$ cat src/rtl/fetch_pipe_ctrl_if.sv
// Fetch-stage control bundle: stall/redirect/prediction inputs toward the PC
// sequencer and fetch address plus pipeline-register controls back out.
interface fetch_pipe_ctrl_if;
  logic        MEM_STALL;
  logic        ID_STALL;
  logic        MISPREDICT;
  logic [31:0] MISPREDICT_TARGET;
  logic        PRED_TAKEN;
  logic [31:0] PRED_TARGET;
  logic [31:0] PC_OUT;
  logic        FETCH_VALID;
  logic        IF_ID_STALL;
  logic        IF_ID_FLUSH;
  logic        ID_EX_FLUSH;
  logic [15:0] REDIRECT_COUNT;
  logic [15:0] STALL_COUNT;

  modport master (
    output MEM_STALL,
    output ID_STALL,
    output MISPREDICT,
    output MISPREDICT_TARGET,
    output PRED_TAKEN,
    output PRED_TARGET,
    input  PC_OUT,
    input  FETCH_VALID,
    input  IF_ID_STALL,
    input  IF_ID_FLUSH,
    input  ID_EX_FLUSH,
    input  REDIRECT_COUNT,
    input  STALL_COUNT
  );

  modport slave (
    input  MEM_STALL,
    input  ID_STALL,
    input  MISPREDICT,
    input  MISPREDICT_TARGET,
    input  PRED_TAKEN,
    input  PRED_TARGET,
    output PC_OUT,
    output FETCH_VALID,
    output IF_ID_STALL,
    output IF_ID_FLUSH,
    output ID_EX_FLUSH,
    output REDIRECT_COUNT,
    output STALL_COUNT
  );
endinterface

$ cat src/rtl/fetch_pipe_ctrl.sv
// Fetch-stage sequencer: owns the PC, arbitrates redirect/stall/prediction
// sources, drives IF/ID and ID/EX stall/flush, and keeps debug counters.
module fetch_pipe_ctrl #(
  parameter logic [31:0] RESET_PC      = 32'h0000_0000,
  parameter int          REFILL_CYCLES = 2
) (
  input logic              CLK,
  input logic              RESET,
  fetch_pipe_ctrl_if.slave bus
);

  typedef enum logic [2:0] {
    S_RUN,
    S_HOLD,
    S_WAIT_REDIRECT,
    S_FLUSH,
    S_REFILL
  } state_e;

  // The FLUSH cycle is itself the first refill cycle, so REFILL after a
  // redirect runs one cycle shorter than REFILL out of reset.
  localparam logic [2:0] CNT_RESET = 3'(REFILL_CYCLES - 1);
  localparam logic [2:0] CNT_FLUSH = 3'((REFILL_CYCLES > 1) ? (REFILL_CYCLES - 2) : 0);

  state_e      state_q, state_d;
  logic [31:0] pc_q, pc_d;
  logic [31:0] pend_q, pend_d;
  logic [2:0]  refill_cnt_q, refill_cnt_d;
  logic        flush_q, flush_d;
  logic [15:0] redirect_cnt_q, redirect_cnt_d;
  logic [15:0] stall_cnt_q, stall_cnt_d;

  logic        stall_any;
  logic [31:0] run_pc;

  assign stall_any = bus.MEM_STALL | bus.ID_STALL;
  assign run_pc    = bus.PRED_TAKEN ? bus.PRED_TARGET : (pc_q + 32'd4);

  always_ff @(posedge CLK or posedge RESET) begin
    if (RESET) begin
      state_q        <= S_REFILL;
      pc_q           <= RESET_PC;
      pend_q         <= '0;
      refill_cnt_q   <= CNT_RESET;
      flush_q        <= 1'b1;
      redirect_cnt_q <= '0;
      stall_cnt_q    <= '0;
    end else begin
      state_q        <= state_d;
      pc_q           <= pc_d;
      pend_q         <= pend_d;
      refill_cnt_q   <= refill_cnt_d;
      flush_q        <= flush_d;
      redirect_cnt_q <= redirect_cnt_d;
      stall_cnt_q    <= stall_cnt_d;
    end
  end

  always_comb begin
    state_d      = state_q;
    pc_d         = pc_q;
    pend_d       = pend_q;
    refill_cnt_d = refill_cnt_q;

    unique case (state_q)
      S_RUN, S_HOLD: begin
        if (bus.MISPREDICT) begin
          if (!bus.MEM_STALL) begin
            pc_d    = bus.MISPREDICT_TARGET;
            state_d = S_FLUSH;
          end else begin
            pend_d  = bus.MISPREDICT_TARGET;
            state_d = S_WAIT_REDIRECT;
          end
        end else if (stall_any) begin
          state_d = S_HOLD;
        end else begin
          pc_d    = run_pc;
          state_d = S_RUN;
        end
      end

      S_WAIT_REDIRECT: begin
        // A pulse coinciding with the stall release is the newest target.
        if (bus.MISPREDICT) begin
          pend_d = bus.MISPREDICT_TARGET;
        end
        if (!bus.MEM_STALL) begin
          pc_d    = bus.MISPREDICT ? bus.MISPREDICT_TARGET : pend_q;
          state_d = S_FLUSH;
        end
      end

      S_FLUSH: begin
        if (!bus.MEM_STALL) begin
          pc_d = run_pc;
        end
        if (REFILL_CYCLES <= 1) begin
          state_d = S_RUN;
        end else begin
          refill_cnt_d = CNT_FLUSH;
          state_d      = S_REFILL;
        end
      end

      S_REFILL: begin
        if (bus.MISPREDICT) begin
          if (!bus.MEM_STALL) begin
            pc_d    = bus.MISPREDICT_TARGET;
            state_d = S_FLUSH;
          end else begin
            pend_d  = bus.MISPREDICT_TARGET;
            state_d = S_WAIT_REDIRECT;
          end
        end else if (!stall_any) begin
          pc_d = run_pc;
          if (refill_cnt_q == '0) begin
            state_d = S_RUN;
          end else begin
            refill_cnt_d = refill_cnt_q - 3'd1;
          end
        end
      end

      default: begin
        state_d = S_RUN;
      end
    endcase
  end

  always_comb begin
    flush_d        = (state_d == S_FLUSH);
    redirect_cnt_d = redirect_cnt_q;
    stall_cnt_d    = stall_cnt_q;
    if ((state_q == S_FLUSH) && (redirect_cnt_q != '1)) begin
      redirect_cnt_d = redirect_cnt_q + 16'd1;
    end
    if (((state_q == S_HOLD) || (state_q == S_WAIT_REDIRECT)) && (stall_cnt_q != '1)) begin
      stall_cnt_d = stall_cnt_q + 16'd1;
    end
  end

  always_comb begin
    bus.IF_ID_STALL = 1'b0;
    unique case (state_q)
      S_RUN, S_HOLD, S_REFILL: bus.IF_ID_STALL = stall_any;
      S_WAIT_REDIRECT:         bus.IF_ID_STALL = 1'b1;
      default:                 bus.IF_ID_STALL = 1'b0;
    endcase
  end

  assign bus.PC_OUT         = pc_q;
  assign bus.FETCH_VALID    = (state_q == S_RUN) || (state_q == S_HOLD);
  assign bus.IF_ID_FLUSH    = flush_q;
  assign bus.ID_EX_FLUSH    = flush_q;
  assign bus.REDIRECT_COUNT = redirect_cnt_q;
  assign bus.STALL_COUNT    = stall_cnt_q;

endmodule
$ cat src/flat_wrapper.sv
// flat-port wrapper written by rule: the top's interface ports become plain ports
module fetch_pipe_ctrl_flat 
#(
  parameter logic [31:0] RESET_PC      = 32'h0000_0000,
  parameter int          REFILL_CYCLES = 2
)
  (CLK, RESET, bus_MEM_STALL, bus_ID_STALL, bus_MISPREDICT, bus_MISPREDICT_TARGET, bus_PRED_TAKEN, bus_PRED_TARGET, bus_PC_OUT, bus_FETCH_VALID, bus_IF_ID_STALL, bus_IF_ID_FLUSH, bus_ID_EX_FLUSH, bus_REDIRECT_COUNT, bus_STALL_COUNT);
  fetch_pipe_ctrl_if bus_i ();
  input logic CLK;
  input logic RESET;
  input wire logic [$bits(bus_i.MEM_STALL)-1:0] bus_MEM_STALL;
  input wire logic [$bits(bus_i.ID_STALL)-1:0] bus_ID_STALL;
  input wire logic [$bits(bus_i.MISPREDICT)-1:0] bus_MISPREDICT;
  input wire logic [$bits(bus_i.MISPREDICT_TARGET)-1:0] bus_MISPREDICT_TARGET;
  input wire logic [$bits(bus_i.PRED_TAKEN)-1:0] bus_PRED_TAKEN;
  input wire logic [$bits(bus_i.PRED_TARGET)-1:0] bus_PRED_TARGET;
  output wire logic [$bits(bus_i.PC_OUT)-1:0] bus_PC_OUT;
  output wire logic [$bits(bus_i.FETCH_VALID)-1:0] bus_FETCH_VALID;
  output wire logic [$bits(bus_i.IF_ID_STALL)-1:0] bus_IF_ID_STALL;
  output wire logic [$bits(bus_i.IF_ID_FLUSH)-1:0] bus_IF_ID_FLUSH;
  output wire logic [$bits(bus_i.ID_EX_FLUSH)-1:0] bus_ID_EX_FLUSH;
  output wire logic [$bits(bus_i.REDIRECT_COUNT)-1:0] bus_REDIRECT_COUNT;
  output wire logic [$bits(bus_i.STALL_COUNT)-1:0] bus_STALL_COUNT;
  assign bus_i.MEM_STALL = bus_MEM_STALL;
  assign bus_i.ID_STALL = bus_ID_STALL;
  assign bus_i.MISPREDICT = bus_MISPREDICT;
  assign bus_i.MISPREDICT_TARGET = bus_MISPREDICT_TARGET;
  assign bus_i.PRED_TAKEN = bus_PRED_TAKEN;
  assign bus_i.PRED_TARGET = bus_PRED_TARGET;
  assign bus_PC_OUT = bus_i.PC_OUT;
  assign bus_FETCH_VALID = bus_i.FETCH_VALID;
  assign bus_IF_ID_STALL = bus_i.IF_ID_STALL;
  assign bus_IF_ID_FLUSH = bus_i.IF_ID_FLUSH;
  assign bus_ID_EX_FLUSH = bus_i.ID_EX_FLUSH;
  assign bus_REDIRECT_COUNT = bus_i.REDIRECT_COUNT;
  assign bus_STALL_COUNT = bus_i.STALL_COUNT;
  fetch_pipe_ctrl #(.RESET_PC(RESET_PC), .REFILL_CYCLES(REFILL_CYCLES)) u_core (.CLK(CLK), .RESET(RESET), .bus(bus_i));
endmodule
$ cat config.mk
export PLATFORM = ihp-sg13g2
export DESIGN_NAME = fetch_pipe_ctrl_flat
export DESIGN_NICKNAME = d
export VERILOG_FILES = /design/src/rtl/fetch_pipe_ctrl_if.sv /design/src/rtl/fetch_pipe_ctrl.sv /design/src/flat_wrapper.sv
export SDC_FILE = /design/constraint.sdc
export NUM_CORES = 1
export LEC_CHECK = 0
export ABC_AREA = 1
export BUFFER_PORTS_ARGS = -buffer_cell sg13g2_buf_2
export CELL_PAD_IN_SITES_DETAIL_PLACEMENT = 0
export CELL_PAD_IN_SITES_GLOBAL_PLACEMENT = 2
export CORE_MARGIN = 20
export CORE_UTILIZATION = 35
export CTS_CLUSTER_DIAMETER = 100
export DETAILED_ROUTE_END_ITERATION = 12
export PLACE_DENSITY = 0.92
export SKIP_LAST_GASP = 1
export SLEW_MARGIN = 20
export SYNTH_ARGS = -nofsm -noshare
export SYNTH_HDL_FRONTEND = slang
export SYNTH_SLANG_ARGS = --single-unit
export TNS_END_PERCENT = 20
$ cat constraint.sdc
create_clock -name CLK -period 3.3 [get_ports CLK]
set_clock_uncertainty 0.2 [all_clocks]
set_input_delay 0.165 -clock CLK [delete_from_list [all_inputs] [get_ports CLK]]
set_output_delay 0.165 -clock CLK [all_outputs]
set_load 0.05 [all_outputs]
Word level (Yosys, flattened, before mapping)
Cells that the tools add are included.
Widths: inputs -> output; s select.
- register bits after elaboration: 103
- input port bits: 70
- output and inout port bits: 68
- logic and storage cells: 66
- $add $sub $neg: 4
- equality and inequality tests: 16
- muxes and demuxes: 24
- bitwise gates (word level): 1
- reduce and logical (&&, ||, !) cells: 14
- operators with widths (kind ; number):
    $mux 32 ; 9
    $pmux 32 s3 ; 1
    $pmux 32 s2 ; 1
    $add 16x1->16 const B ; 2
    $add 32x3->32 const B ; 1
    $ne 16x16->1 const B ; 2
    $mux 3 ; 8
    $pmux 3 s4 ; 1
    $ne 2x2->1 const B ; 5
    $eq 3x2->1 const B ; 3
    $logic_not 3->1 ; 2
    $ne 3x3->1 const B ; 2
    $pmux 3 s2 ; 1
    $reduce_and 5->1 ; 1
    $ne 2x1->1 const B ; 2
    $reduce_and 4->1 ; 1
    $reduce_bool 2->1 ; 2
    $eq 3x1->1 const B ; 1
    $eq 3x3->1 const B ; 1
    $reduce_and 3->1 ; 1
    $reduce_bool 3->1 ; 1
    $reduce_or 3->1 ; 1
    $sub 3x1->3 const B ; 1
    $logic_and 1x1->1 ; 2
    5 further kinds ; 7

Longest topological paths before layout
Gate-level depths: netlist of run 1.
- depth after elaboration: 6
- gate-level depth with buffers: 22
- gate-level depth less buffers: 21

Worst setup path after synthesis of run 1
No wires, ideal clock.
- kind: register -> register
- start point: register u_core.pc_q[2], in the netlist u_core.bus.PC_OUT[2]
- end point: register u_core.pc_q[31], in the netlist u_core.bus.PC_OUT[31]
- setup time: 0.125 ns
- arrival: 2.851 ns
- data required time: 2.975 ns
- setup slack: 0.124 ns
- cell stages (with the launch flop): 18
- buffers on the path: 0
- period minus slack after synthesis: 3.176 ns
- cells stage by stage: dfrbpq_1 nand2_2 nor3_2 nand4_1 nor3_2 nand4_1 nor3_2 nand4_1 nor3_2 nand4_1 nor3_2 nand3_1 nor3_2 nand2_1 nand2_1 nand3_1 nand2_2 a21oi_2
- longest elaborated chain between the ends: 5
- elaborated cells between the ends (all ways): 6
- those cells by class: add/sub (1); mux (5)
- ends and longest elaborated chain (item ; line ; RTL):
    start: declaration ; fetch_pipe_ctrl.sv:26 ; logic [31:0] pc_q, pc_d;
    start signal: assignment ; fetch_pipe_ctrl.sv:50 ; pc_q <= pc_d;
    $add 32x3->32 * ; fetch_pipe_ctrl.sv:37 ; assign run_pc = bus.PRED_TAKEN ? bus.PRED_TARGET : (pc_q + 32'd4);
    $mux 32 * ; fetch_pipe_ctrl.sv:37 ;
    $mux 32 ; fetch_pipe_ctrl.sv:75, fetch_pipe_ctrl.sv:115 ;
    $mux 32 ; fetch_pipe_ctrl.sv:107 ; if (bus.MISPREDICT) begin
    $pmux 32 s3 * ; fetch_pipe_ctrl.sv:65 ; unique case (state_q)
Every way passes the cells marked *; elsewhere a longest branch is shown, timed or not. The select of a mux whose other input is x is not followed.
A chain may end at the register's enable or synchronous reset.

Final worst setup path of run 1
- start point: register u_core.pc_q[2], in the netlist u_core.bus.PC_OUT[2]
- end point: register u_core.pc_q[28], in the netlist u_core.bus.PC_OUT[28]
Same word-level chain as after synthesis.

==> results.ini, run 1 <==
[logic_synthesis]
synthSimpleGateAreaFrac_pct = 16.5
synth_xor_area_share_pct = 5.11
yosysMostFrequentCell = o21ai_1
yosysSeqAreaShare_pct = 45.5
synth_area_leaders = dfrbpq_1, o21ai_1, nand2_1
synth_comb_area_leader = compound AO/OA/AOI/OAI gates
synth_top_flop_cell = dfrbpq_1
synth_compound_gate_area_share_pct = 21.0
synth_common_cells = o21ai_1, nand2_1, inv_1, dfrbpq_1, nor2_1
ys_types = 27
syn_area_per_cell_um2 = 14.4
netlist_instances = 771
synth_nets = 841
synth_top_area_share_pct = 45.5
synthMuxAreaShare_pct = 3.27
ys_warn_count = 1
ys_ff_latch = 103
synth_top_cell_by_area = dfrbpq_1
syn_area_um2 = 11100

[die]
nWellTaps = 0
core_region_area_um2 = 30900
row_count = 46
die_h_um = 218
dieWidth_um = 218
io_pins = 138
design.die.area_um2 = 47500
start_util_pct = 35.9

[critical_path]
crit_top_cell = nor3_2
cpPeakStageDelay_ps = 390
slowest_stage = dlygate4sd3_1
start_kind = flop
worst_setup_path_end_kind = flop
cp_max_fo = 5
cp_num_cells = 17
arrival_ps = 2990
crit_chain = nand2_2 -> nor3_2 -> nand4_1 -> buf_4 -> nor3_2 -> nand4_1 -> nor3_2 -> nand4_1 -> nor3_2 -> nand4_1 -> buf_4 -> nor3_2 -> nand3_1 -> xnor2_1 -> a21o_1 -> a22oi_1 -> dlygate4sd3_1
path_class = flop to flop
cp_num_buf_inv = 3
cp_top_family = simple AND/OR/NAND/NOR gates
critPathRequiredTime_ps = 3280
rr_worst_depth = 17

[run_status]
violations = max-fanout violations
outcome = finished, violations left

[grt]
grt_use_total_pct = 7.12
globalRouteOverflowTotal = 0
grt_pass1_wl_mm = 39.6
grt_antenna_before_repair = 0
grt_pass1_vias = 6209
grt_max_degree = 17

[detailed_routing]
drc = 0
drt-vias-per-instance = 5.60
vias = 5875
finalWirelength_mm = 25.0
drt_pass1_iterations = 5
ant_nets = 0
routed-wl-metal3_mm = 11.9
wl_metal4_um = 415
wl_per_cell_um = 23.8
drtIter0Drc = 248
drt-metal2-wl_mm = 12.7
top_layer = Metal4

[min_path]
whs_path_depth = 5
hold_class = input port to flop

[clock_network]
htree_levels = 4
clockBufferDepth = 2
cts_resized = 0
path_clk_slew_ps = 30
cts-root-buf = buf_8
clk_latency_ps = 300
cts_tree = done
clock_sinks = 103
cts-buffers-inserted = 17

[sta]
maxSlewViolCount = 0
fin_crit_sh_pct = 91.2
finalHoldViolCount = 0
tightest_slew_ps = 338
drv_fanout = 1
max_slew_margin_pct = 86.5
setup_tns_ps = 0
fin_crit_ps = 3010
rsz0062_at_grt = false
max_freq_mhz = 332
setup_viol = 0
hold_slack_ps = 30.5

[final_layout]
nets = 1113
layout-drive-gt1-share_pct = 15.9
syn_to_final_growth_pct = 32.5
antenna_cells = 0

[placed_design]
io_buffer_count = 137
hpwlAfterDp_mm = 19.7
gp_congestion = 0.521

[power_and_ir_drop]
p_leak_nw = 1110
power-per-cell-area_nw_per_um2 = 418
ir_worst_vdd_v = 0.00350

[run]
drv_cap = 0

[where the power goes]
part           switching (W)  total, W  internal [W]
registers           0.000184   0.00254       0.00235
clock network       0.000378   0.00111      0.000734
logic                0.00153   0.00250      0.000962
total                0.00210   0.00615       0.00405
[placed cells by master, fill, tap and decap left out]
cell type        n
a21o_1          30
a22oi_1         30
nand2_1        110
nand4_1          7
a221oi_1        19
buf_8            1
xor2_1           2
dfrbpq_1       103
nand3_1         16
nand2b_1        16
nor3_1           5
inv_1          118
inv_4            2
o21ai_1        117
nor2b_1          6
nor3_2           6
buf_4            2
buf_16          16
buf_1           75
xnor2_1         37
a21oi_2          1
nor4_1           1
nor2_1          59
buf_2          137
dlygate4sd3_1   81
and2_1           1
mux2_1          20
nand2_2          2
a21oi_1         30
[worst paths after layout]
kind | endpoint | startpoint | slack (ps)
min in group asynchronous | u_core.bus.STALL_COUNT[4]$_DFFE_PP0P_ | RESET | 350
worst max register to register | u_core.bus.PC_OUT[28]$_DFFE_PP0P_ | u_core.bus.PC_OUT[2]$_DFFE_PP0P_ | 290
worst min-delay path | u_core.refill_cnt_q[0]$_DFFE_PP1P_ | bus_ID_STALL | 30
max in group asynchronous | u_core.bus.PC_OUT[24]$_DFFE_PP0P_ | RESET | 1660
worst max-delay path | u_core.bus.PC_OUT[28]$_DFFE_PP0P_ | u_core.bus.PC_OUT[2]$_DFFE_PP0P_ | 290
worst min register to register | u_core.refill_cnt_q[2]$_DFFE_PP0P_ | u_core.refill_cnt_q[2]$_DFFE_PP0P_ | 70
[registers in the layout, summed over array words and instances, names as in the netlist]
name                       flops
u_core.bus.PC_OUT             32
u_core.refill_cnt_q            3
u_core.pend_q                 32
u_core.bus.ID_EX_FLUSH         1
u_core.bus.REDIRECT_COUNT     16
u_core.state_q                 3
u_core.bus.STALL_COUNT        16
[stage by stage]
stage                     cells  total power [W]  util, %  setup WS, ps  area, um^2
final                      1050          0.00615     47.6           291       14700
after global routing       1050          0.00654     47.6          54.1       14700
after CTS                  1046          0.00620     47.4          67.4       14600
after detailed placement    939          0.00484     40.6           289       12500
after global placement      939          0.00481     40.6           361       12500
after floorplan             771          0.00419        -           124       11100
[final cells by class]
| cell class | count | area [um^2] |
|---|---|---|
| inverter | 111 | 615 |
| clock inverter | 9 | 49.0 |
| timing repair buffer | 295 | 3140 |
| sequential | 103 | 5050 |
| fill | 1851 | 16200 |
| clock buffer | 17 | 749 |
| multi-input combinational | 515 | 5090 |
[worst reg2reg max path, stage delays in order (launching register included)]
cell and delay, ps:
dfrbpq_1 230, nand2_2 100, nor3_2 170, nand4_1 160
buf_4 120, nor3_2 90, nand4_1 160, nor3_2 130
nand4_1 170, nor3_2 120, nand4_1 140, buf_4 110
nor3_2 130, nand3_1 170, xnor2_1 130, a21o_1 110
a22oi_1 70, dlygate4sd3_1 390
[what timing repair did]
item | in CTS | in global routing
setup buffers | 0 | 4
hold buffers | 81 | 0
setup endpoints to repair | 0 | 2
hold endpoints to repair | 71 | 0
[per-layer routing]
layer / GRT usage, % / vias to the layer above
Metal1: - / 3199
Metal2: 16.9 / 2606
Metal3: 12.1 / 70
Metal4: 0 / 0
Metal5: 0 / -
[cell families after synthesis]
family | Yosys count
AOI/OAI and AO/OA | 227
buffers and inverters | 153
xor gates and xnor gates | 39
and+or+nand+nor | 229
DFF | 103
muxes | 20
Note: power is estimated with default switching activity, not from simulation.
==> run 2: changes to the inputs <==
==> constraint.sdc (replaced) <==
create_clock -name CLK -period 2.78 [get_ports CLK]
set_clock_uncertainty 0.2 [all_clocks]
set_input_delay 0.556 -clock CLK [delete_from_list [all_inputs] [get_ports CLK]]
set_output_delay 0.556 -clock CLK [all_outputs]
set_load 0.05 [all_outputs]
==> results.ini, run 2 (synthesized netlist as in run 1, its figures left out) <==
[run_status]
outcome = finished, violations left
violations = max-fanout violations

[grt]
grt_pass1_vias = 5908  ; -4.8%
globalRouteOverflowTotal = 0  ; unchanged
grt_max_degree = 17  ; unchanged
grt_pass1_wl_mm = 38.6  ; -2.6%
grt_use_total_pct = 7.02  ; -0.10 points
grt_antenna_before_repair = 0  ; unchanged

[clock_network]
cts-buffers-inserted = 17  ; unchanged
clockBufferDepth = 2  ; unchanged
hold_buffers = 0  ; -100%
cts-root-buf = buf_8
clk_latency_ps = 300  ; about the same
path_clk_slew_ps = 30  ; about the same
cts_tree = done
clock_sinks = 103  ; unchanged
htree_levels = 4  ; unchanged

[final_layout]
layout_common_cells = buf_2, inv_1, o21ai_1
fin_util_pct = 43.7  ; -3.9 points
antenna_cells = 0  ; unchanged
final_common_cell = buf_2
nets = 1048  ; -5.8%
num-fill-cells = 1970  ; +6.4%
layout-drive-gt1-share_pct = 17.9  ; +2.0 points
finalNonFillerCells = 985  ; -6.2%
syn_to_final_growth_pct = 21.8

[placed_design]
io_buffer_count = 137  ; unchanged
dpl.cell_count = 949  ; +1.1%
hpwlAfterDp_mm = 20.1  ; +1.8%
gp_congestion = 0.526  ; +0.90%

[sta]
max_freq_mhz = 363  ; +9.2%
maxSlewViolCount = 0  ; unchanged
fin_crit_sh_pct = 99.1  ; +7.9 points
hold_slack_ps = 66.9  ; +36.4 ps
setup_viol = 0  ; unchanged
max_slew_margin_pct = 84.6  ; -1.9 points
rsz0062_at_grt = true
finalHoldViolCount = 0  ; unchanged
tightest_slew_ps = 386  ; +48.0 ps
fin_crit_ps = 2760  ; -254 ps
drv_fanout = 1  ; unchanged
setup_tns_ps = 0  ; unchanged

[detailed_routing]
wl_metal4_um = 370  ; -11%
vias = 5678  ; -3.4%
drtIter0Drc = 212  ; -15%
routed-wl-metal3_mm = 12.1  ; +1.8%
drc = 0  ; unchanged
drt-metal2-wl_mm = 12.6  ; -1.2%
finalWirelength_mm = 25.0  ; about the same
drt-vias-per-instance = 5.76  ; +3.0%
wl_per_cell_um = 25.4  ; +6.7%
drt_pass1_iterations = 4  ; -1
ant_nets = 0  ; unchanged

[power_and_ir_drop]
power-per-cell-area_nw_per_um2 = 525  ; +25%
pwr-share-seq_pct = 42.4  ; +1.1 points
power_switching_share_pct = 35.3  ; +1.1 points
p_leak_nw = 1140  ; +3.3%
p_int_w = 0.00459  ; +13%
power.switching_w = 0.00250  ; +19%
ir_worst_vdd_v = 0.00794  ; +130%
combPwrFrac_pct = 38.8  ; -1.8 points
clockPowerShare_pct = 18.7  ; +0.6 points

[die]
core_region_area_um2 = 30900  ; unchanged
design.die.area_um2 = 47500  ; unchanged
nWellTaps = 0  ; unchanged
die_h_um = 218  ; unchanged
io_pins = 138  ; unchanged
row_count = 46  ; unchanged
dieWidth_um = 218  ; unchanged
start_util_pct = 35.9  ; unchanged

[critical_path]
crit_top_cell = nor3_2
arrival_ps = 2730  ; -260 ps
cp_max_fo = 5  ; unchanged
critPathRequiredTime_ps = 2760  ; -520 ps
cpPeakStageDelay_ps = 230  ; -160 ps
crit_chain = nand2_2 -> nor3_2 -> nand4_1 -> nor3_2 -> nand4_1 -> nor3_2 -> nand4_1 -> buf_2 -> nor3_2 -> nand4_1 -> nor3_2 -> nand3_1 -> nor3_2 -> nand2_1 -> nand2_1 -> nand3_1 -> nand2_2 -> a21oi_2
start_kind = flop
slowest_stage = nand4_1
worst_setup_path_end_kind = flop
path_class = flop to flop

[run]
drv_cap = 0  ; unchanged

[min_path]
hold_class = flop to flop

run 2: cell count changes in the layout (fill, tap and decap cells not counted), sizes merged:
cell         before  now
buf             231  247
dlygate4sd3      81    0
run 2: final timing paths:
path	from	to	slack [ps]	cells after the start
min	u_core.refill_cnt_q[2]$_DFFE_PP0P_	u_core.refill_cnt_q[2]$_DFFE_PP0P_	70	2
max	u_core.bus.PC_OUT[2]$_DFFE_PP0P_	u_core.bus.PC_OUT[31]$_DFFE_PP0P_	20	18
min in group asynchronous	RESET	u_core.bus.STALL_COUNT[2]$_DFFE_PP0P_	370	2
max in group asynchronous	RESET	u_core.bus.PC_OUT[29]$_DFFE_PP0P_	1320	5
min reg2reg	u_core.refill_cnt_q[2]$_DFFE_PP0P_	u_core.refill_cnt_q[2]$_DFFE_PP0P_	70	2
max reg2reg	u_core.bus.PC_OUT[2]$_DFFE_PP0P_	u_core.bus.PC_OUT[31]$_DFFE_PP0P_	20	18
run 2: final cells by class:
class | count | area (um^2) | share of cell area (%)
Clock buffer | 17 | 749 | 5.55
Sequential cell | 103 | 5050 | 37.4
Clock inverter | 9 | 49.0 | 0.363
Timing Repair Buffer | 230 | 1940 | 14.3
Multi-Input combinational cell | 515 | 5100 | 37.8
Inverter | 111 | 615 | 4.56
run 2: critical path: cells and delay by family (launching register included):
| family | cells | cell delay [ps] |
|---|---|---|
| DFF | 1 | 190 |
| and+or+nand+nor | 16 | 2080 |
| AOI/OAI and AO/OA | 1 | 50 |
| buffers and inverters | 1 | 120 |
run 2: metrics by stage:
stage | total power [W] | area (um^2) | worst slack (ps)
5_1_grt | 0.00753 | 13500 | -215
6_report | 0.00709 | 13500 | 24.7
3_3_place_gp | 0.00574 | 12600 | 87.1
4_1_cts | 0.00713 | 13400 | 51.0
3_5_place_dp | 0.00577 | 12600 | 61.3
2_1_floorplan | 0.00497 | 11100 | -396
run 2: metal layers:
layer,global-route usage (%),up-vias,share of wire [%]
Metal5,0,-,0
Metal4,0,0,1.5
Metal3,12.1,60,48
Metal2,16.4,2552,50
Metal1,-,3066,-
run 2: power groups by stage:
stage	logic, W	clock network, W	registers (W)
6_report	0.00275	0.00133	0.00301
3_5_place_dp	0.00275	0	0.00302
4_1_cts	0.00276	0.00136	0.00301
2_1_floorplan	0.00149	0	0.00347
5_1_grt	0.00306	0.00142	0.00305
3_3_place_gp	0.00272	0	0.00301
run 2: what timing repair did:
item | CTS | global route
resized for setup | 0 | 5
hold endpoints to repair | 0 | 0
endpoints found under the setup margin | 0 | 5
setup buffers | 0 | 10
==> run 3: changes to the inputs <==
==> constraint.sdc (replaced) <==
create_clock -name CLK -period 2.9 [get_ports CLK]
set_clock_uncertainty 0.2 [all_clocks]
set_input_delay 0.58 -clock CLK [delete_from_list [all_inputs] [get_ports CLK]]
set_output_delay 0.58 -clock CLK [all_outputs]
set_load 0.05 [all_outputs]
==> results.ini, run 3 (synthesized netlist as in run 1, its figures left out) <==
[clock_network]
htree_levels = 4  ; unchanged
hold_buffers = 0  ; unchanged
clock_sinks = 103  ; unchanged
clockBufferDepth = 2  ; unchanged
cts-root-buf = buf_8
cts-buffers-inserted = 17  ; unchanged
clk_latency_ps = 300  ; about the same
cts_tree = done
path_clk_slew_ps = 30  ; about the same

[detailed_routing]
wl_metal4_um = 406  ; +9.7%
drt-metal2-wl_mm = 12.4  ; -1.7%
drt_pass1_iterations = 4  ; unchanged
wl_per_cell_um = 25.5  ; +0.11%
vias = 5614  ; -1.1%
routed-wl-metal3_mm = 12.3  ; +1.7%
drtIter0Drc = 246  ; +16%
ant_nets = 0  ; unchanged
drt-vias-per-instance = 5.70  ; -1.1%
finalWirelength_mm = 25.1  ; +0.11%
drc = 0  ; unchanged

[die]
design.die.area_um2 = 47500  ; unchanged
dieWidth_um = 218  ; unchanged
row_count = 46  ; unchanged
die_h_um = 218  ; unchanged
io_pins = 138  ; unchanged
start_util_pct = 35.9  ; unchanged
nWellTaps = 0  ; unchanged
core_region_area_um2 = 30900  ; unchanged

[power_and_ir_drop]
power-per-cell-area_nw_per_um2 = 504  ; -4.0%
ir_worst_vdd_v = 0.00737  ; -7.3%
total_power_w = 0.00679  ; -4.1%
p_leak_nw = 1160  ; +1.2%

[grt]
grt_pass1_wl_mm = 38.8  ; +0.45%
grt_use_total_pct = 7.09  ; +0.075 points
grt_max_degree = 17  ; unchanged
grt_pass1_vias = 5911  ; +0.051%
grt_antenna_before_repair = 0  ; unchanged
globalRouteOverflowTotal = 0  ; unchanged

[critical_path]
arrival_ps = 2800  ; +70 ps
r2r_end = u_core.bus.PC_OUT[31]$_DFFE_PP0P_
critical_path.endpoint = u_core.bus.PC_OUT[31]$_DFFE_PP0P_
path_class = flop to flop
crit_chain = nand2_2 -> nor3_2 -> nand4_1 -> nor3_2 -> nand4_1 -> nor3_2 -> nand4_1 -> nor3_2 -> nand4_1 -> nor3_2 -> nand3_1 -> buf_2 -> nor3_2 -> nand2_1 -> nand2_1 -> nand3_1 -> nand2_2 -> a21oi_2
cp_num_cells = 18  ; unchanged
timing.rr.start = u_core.bus.PC_OUT[2]$_DFFE_PP0P_
cp_max_fo = 5  ; unchanged
critPathRequiredTime_ps = 2870  ; +110 ps
worst_setup_path_end_kind = flop
ff2ff_setup_slack_ps = 70  ; +50 ps
cp_num_buf_inv = 1  ; unchanged
cp_top_family = simple AND/OR/NAND/NOR gates
rr_worst_depth = 18  ; unchanged
crit_top_cell = nor3_2
cpPeakStageDelay_ps = 220  ; about the same
crit_start = u_core.bus.PC_OUT[2]$_DFFE_PP0P_
start_kind = flop
slowest_stage = nand4_1

[final_layout]
syn_to_final_growth_pct = 21.6
postLayoutCellArea_um2 = 13500  ; -0.13%
antenna_cells = 0  ; unchanged
layout_common_cells = buf_2, inv_1, o21ai_1
finalNonFillerCells = 985  ; unchanged
final_common_cell = buf_2
nets = 1048  ; unchanged
layout-drive-gt1-share_pct = 17.3  ; -0.61 points

[run]
drv_cap = 0  ; unchanged

[placed_design]
gp_congestion = 0.525  ; about the same
io_buffer_count = 137  ; unchanged
hpwlAfterDp_mm = 20.1  ; +0.13%
dpl_cell_area_um2 = 12600  ; -0.16%
dpl.cell_count = 948  ; -0.11%

[run_status]
violations = max-fanout violations
outcome = finished, violations left

[sta]
fin_crit_sh_pct = 97.5  ; -1.7 points
tightest_slew_ps = 333  ; -52.6 ps
drv_fanout = 1  ; unchanged
rsz0062_at_grt = true
max_slew_margin_pct = 86.7  ; +2.1 points
setup_tns_ps = 0  ; unchanged
setup_viol = 0  ; unchanged
fin_crit_ps = 2830  ; +70.9 ps
finalHoldViolCount = 0  ; unchanged
maxSlewViolCount = 0  ; unchanged
max_freq_mhz = 354  ; -2.5%

[min_path]
min-delay-start = u_core.refill_cnt_q[2]$_DFFE_PP0P_
hold_class = flop to flop

-- run 3: changes by cell type in the layout (fill, tap and decap cells not counted) --
cell | previous run | this run
nor2_2 | 1 | 0
dfrbpq_2 | 3 | 2
buf_2 | 143 | 139
inv_1 | 118 | 117
inv_2 | 0 | 1
nor2_1 | 58 | 59
dfrbpq_1 | 100 | 101
buf_4 | 1 | 0
buf_1 | 86 | 91
-- run 3: power by group --
part | internal (W) | switching, W
clock network | 0.000835 | 0.000440
registers | 0.00268 | 0.000208
logic | 0.000883 | 0.00175
-- run 3: layout make-up --
| type | instances | area [um^2] |
|---|---|---|
| Clock buffer | 17 | 749 |
| Clock inverter | 9 | 49.0 |
| Timing Repair Buffer | 230 | 1920 |
| Sequential cell | 103 | 5050 |
| Fill cell | 1908 | 17400 |
| Inverter | 111 | 617 |
| Multi-Input combinational cell | 515 | 5090 |
-- run 3: metrics by stage --
stage	util, %	setup slack (ps)	hold slack (ps)
after floorplan	-	-276	46.3
after global placement	40.8	105	61.4
final	43.6	73.7	67.8
after detailed placement	40.8	34.2	62.3
after global routing	43.6	-179	87.7
after CTS	43.4	70.7	73.3
-- run 3: layer usage --
layer,GRT usage [%],part of all wire [%]
Metal2,16.5,49
Metal3,12.3,49
Metal4,0,1.6
Metal5,0,0
-- run 3: worst min path at each step --
| stage | to | slack, ps | cells past startpoint |
|---|---|---|---|
| finish | u_core.refill_cnt_q[2]$_DFFE_PP0P_ | 70 | 2 |
| global route | u_core.refill_cnt_q[2]$_DFFE_PP0P_ | 90 | 2 |
| CTS | u_core.refill_cnt_q[2]$_DFFE_PP0P_ | 70 | 2 |
| detailed placement | u_core.refill_cnt_q[2]$_DFFE_PP0P_ | 60 | 2 |
| global placement | u_core.refill_cnt_q[2]$_DFFE_PP0P_ | 60 | 2 |
| floorplan | u_core.refill_cnt_q[2]$_DFFE_PP0P_ | 50 | 2 |
-- run 3: repair_timing --
item | in CTS | in global routing
resized for setup | 0 | 4
pin swaps | 1 | 10
setup buffers | 1 | 10
endpoints found under the setup margin | 1 | 5
-- run 3: tightest hold or removal path: stages (launching register included) --
cell and delay [ps]:
dfrbpq_1 180, inv_1 30, a21oi_1 30
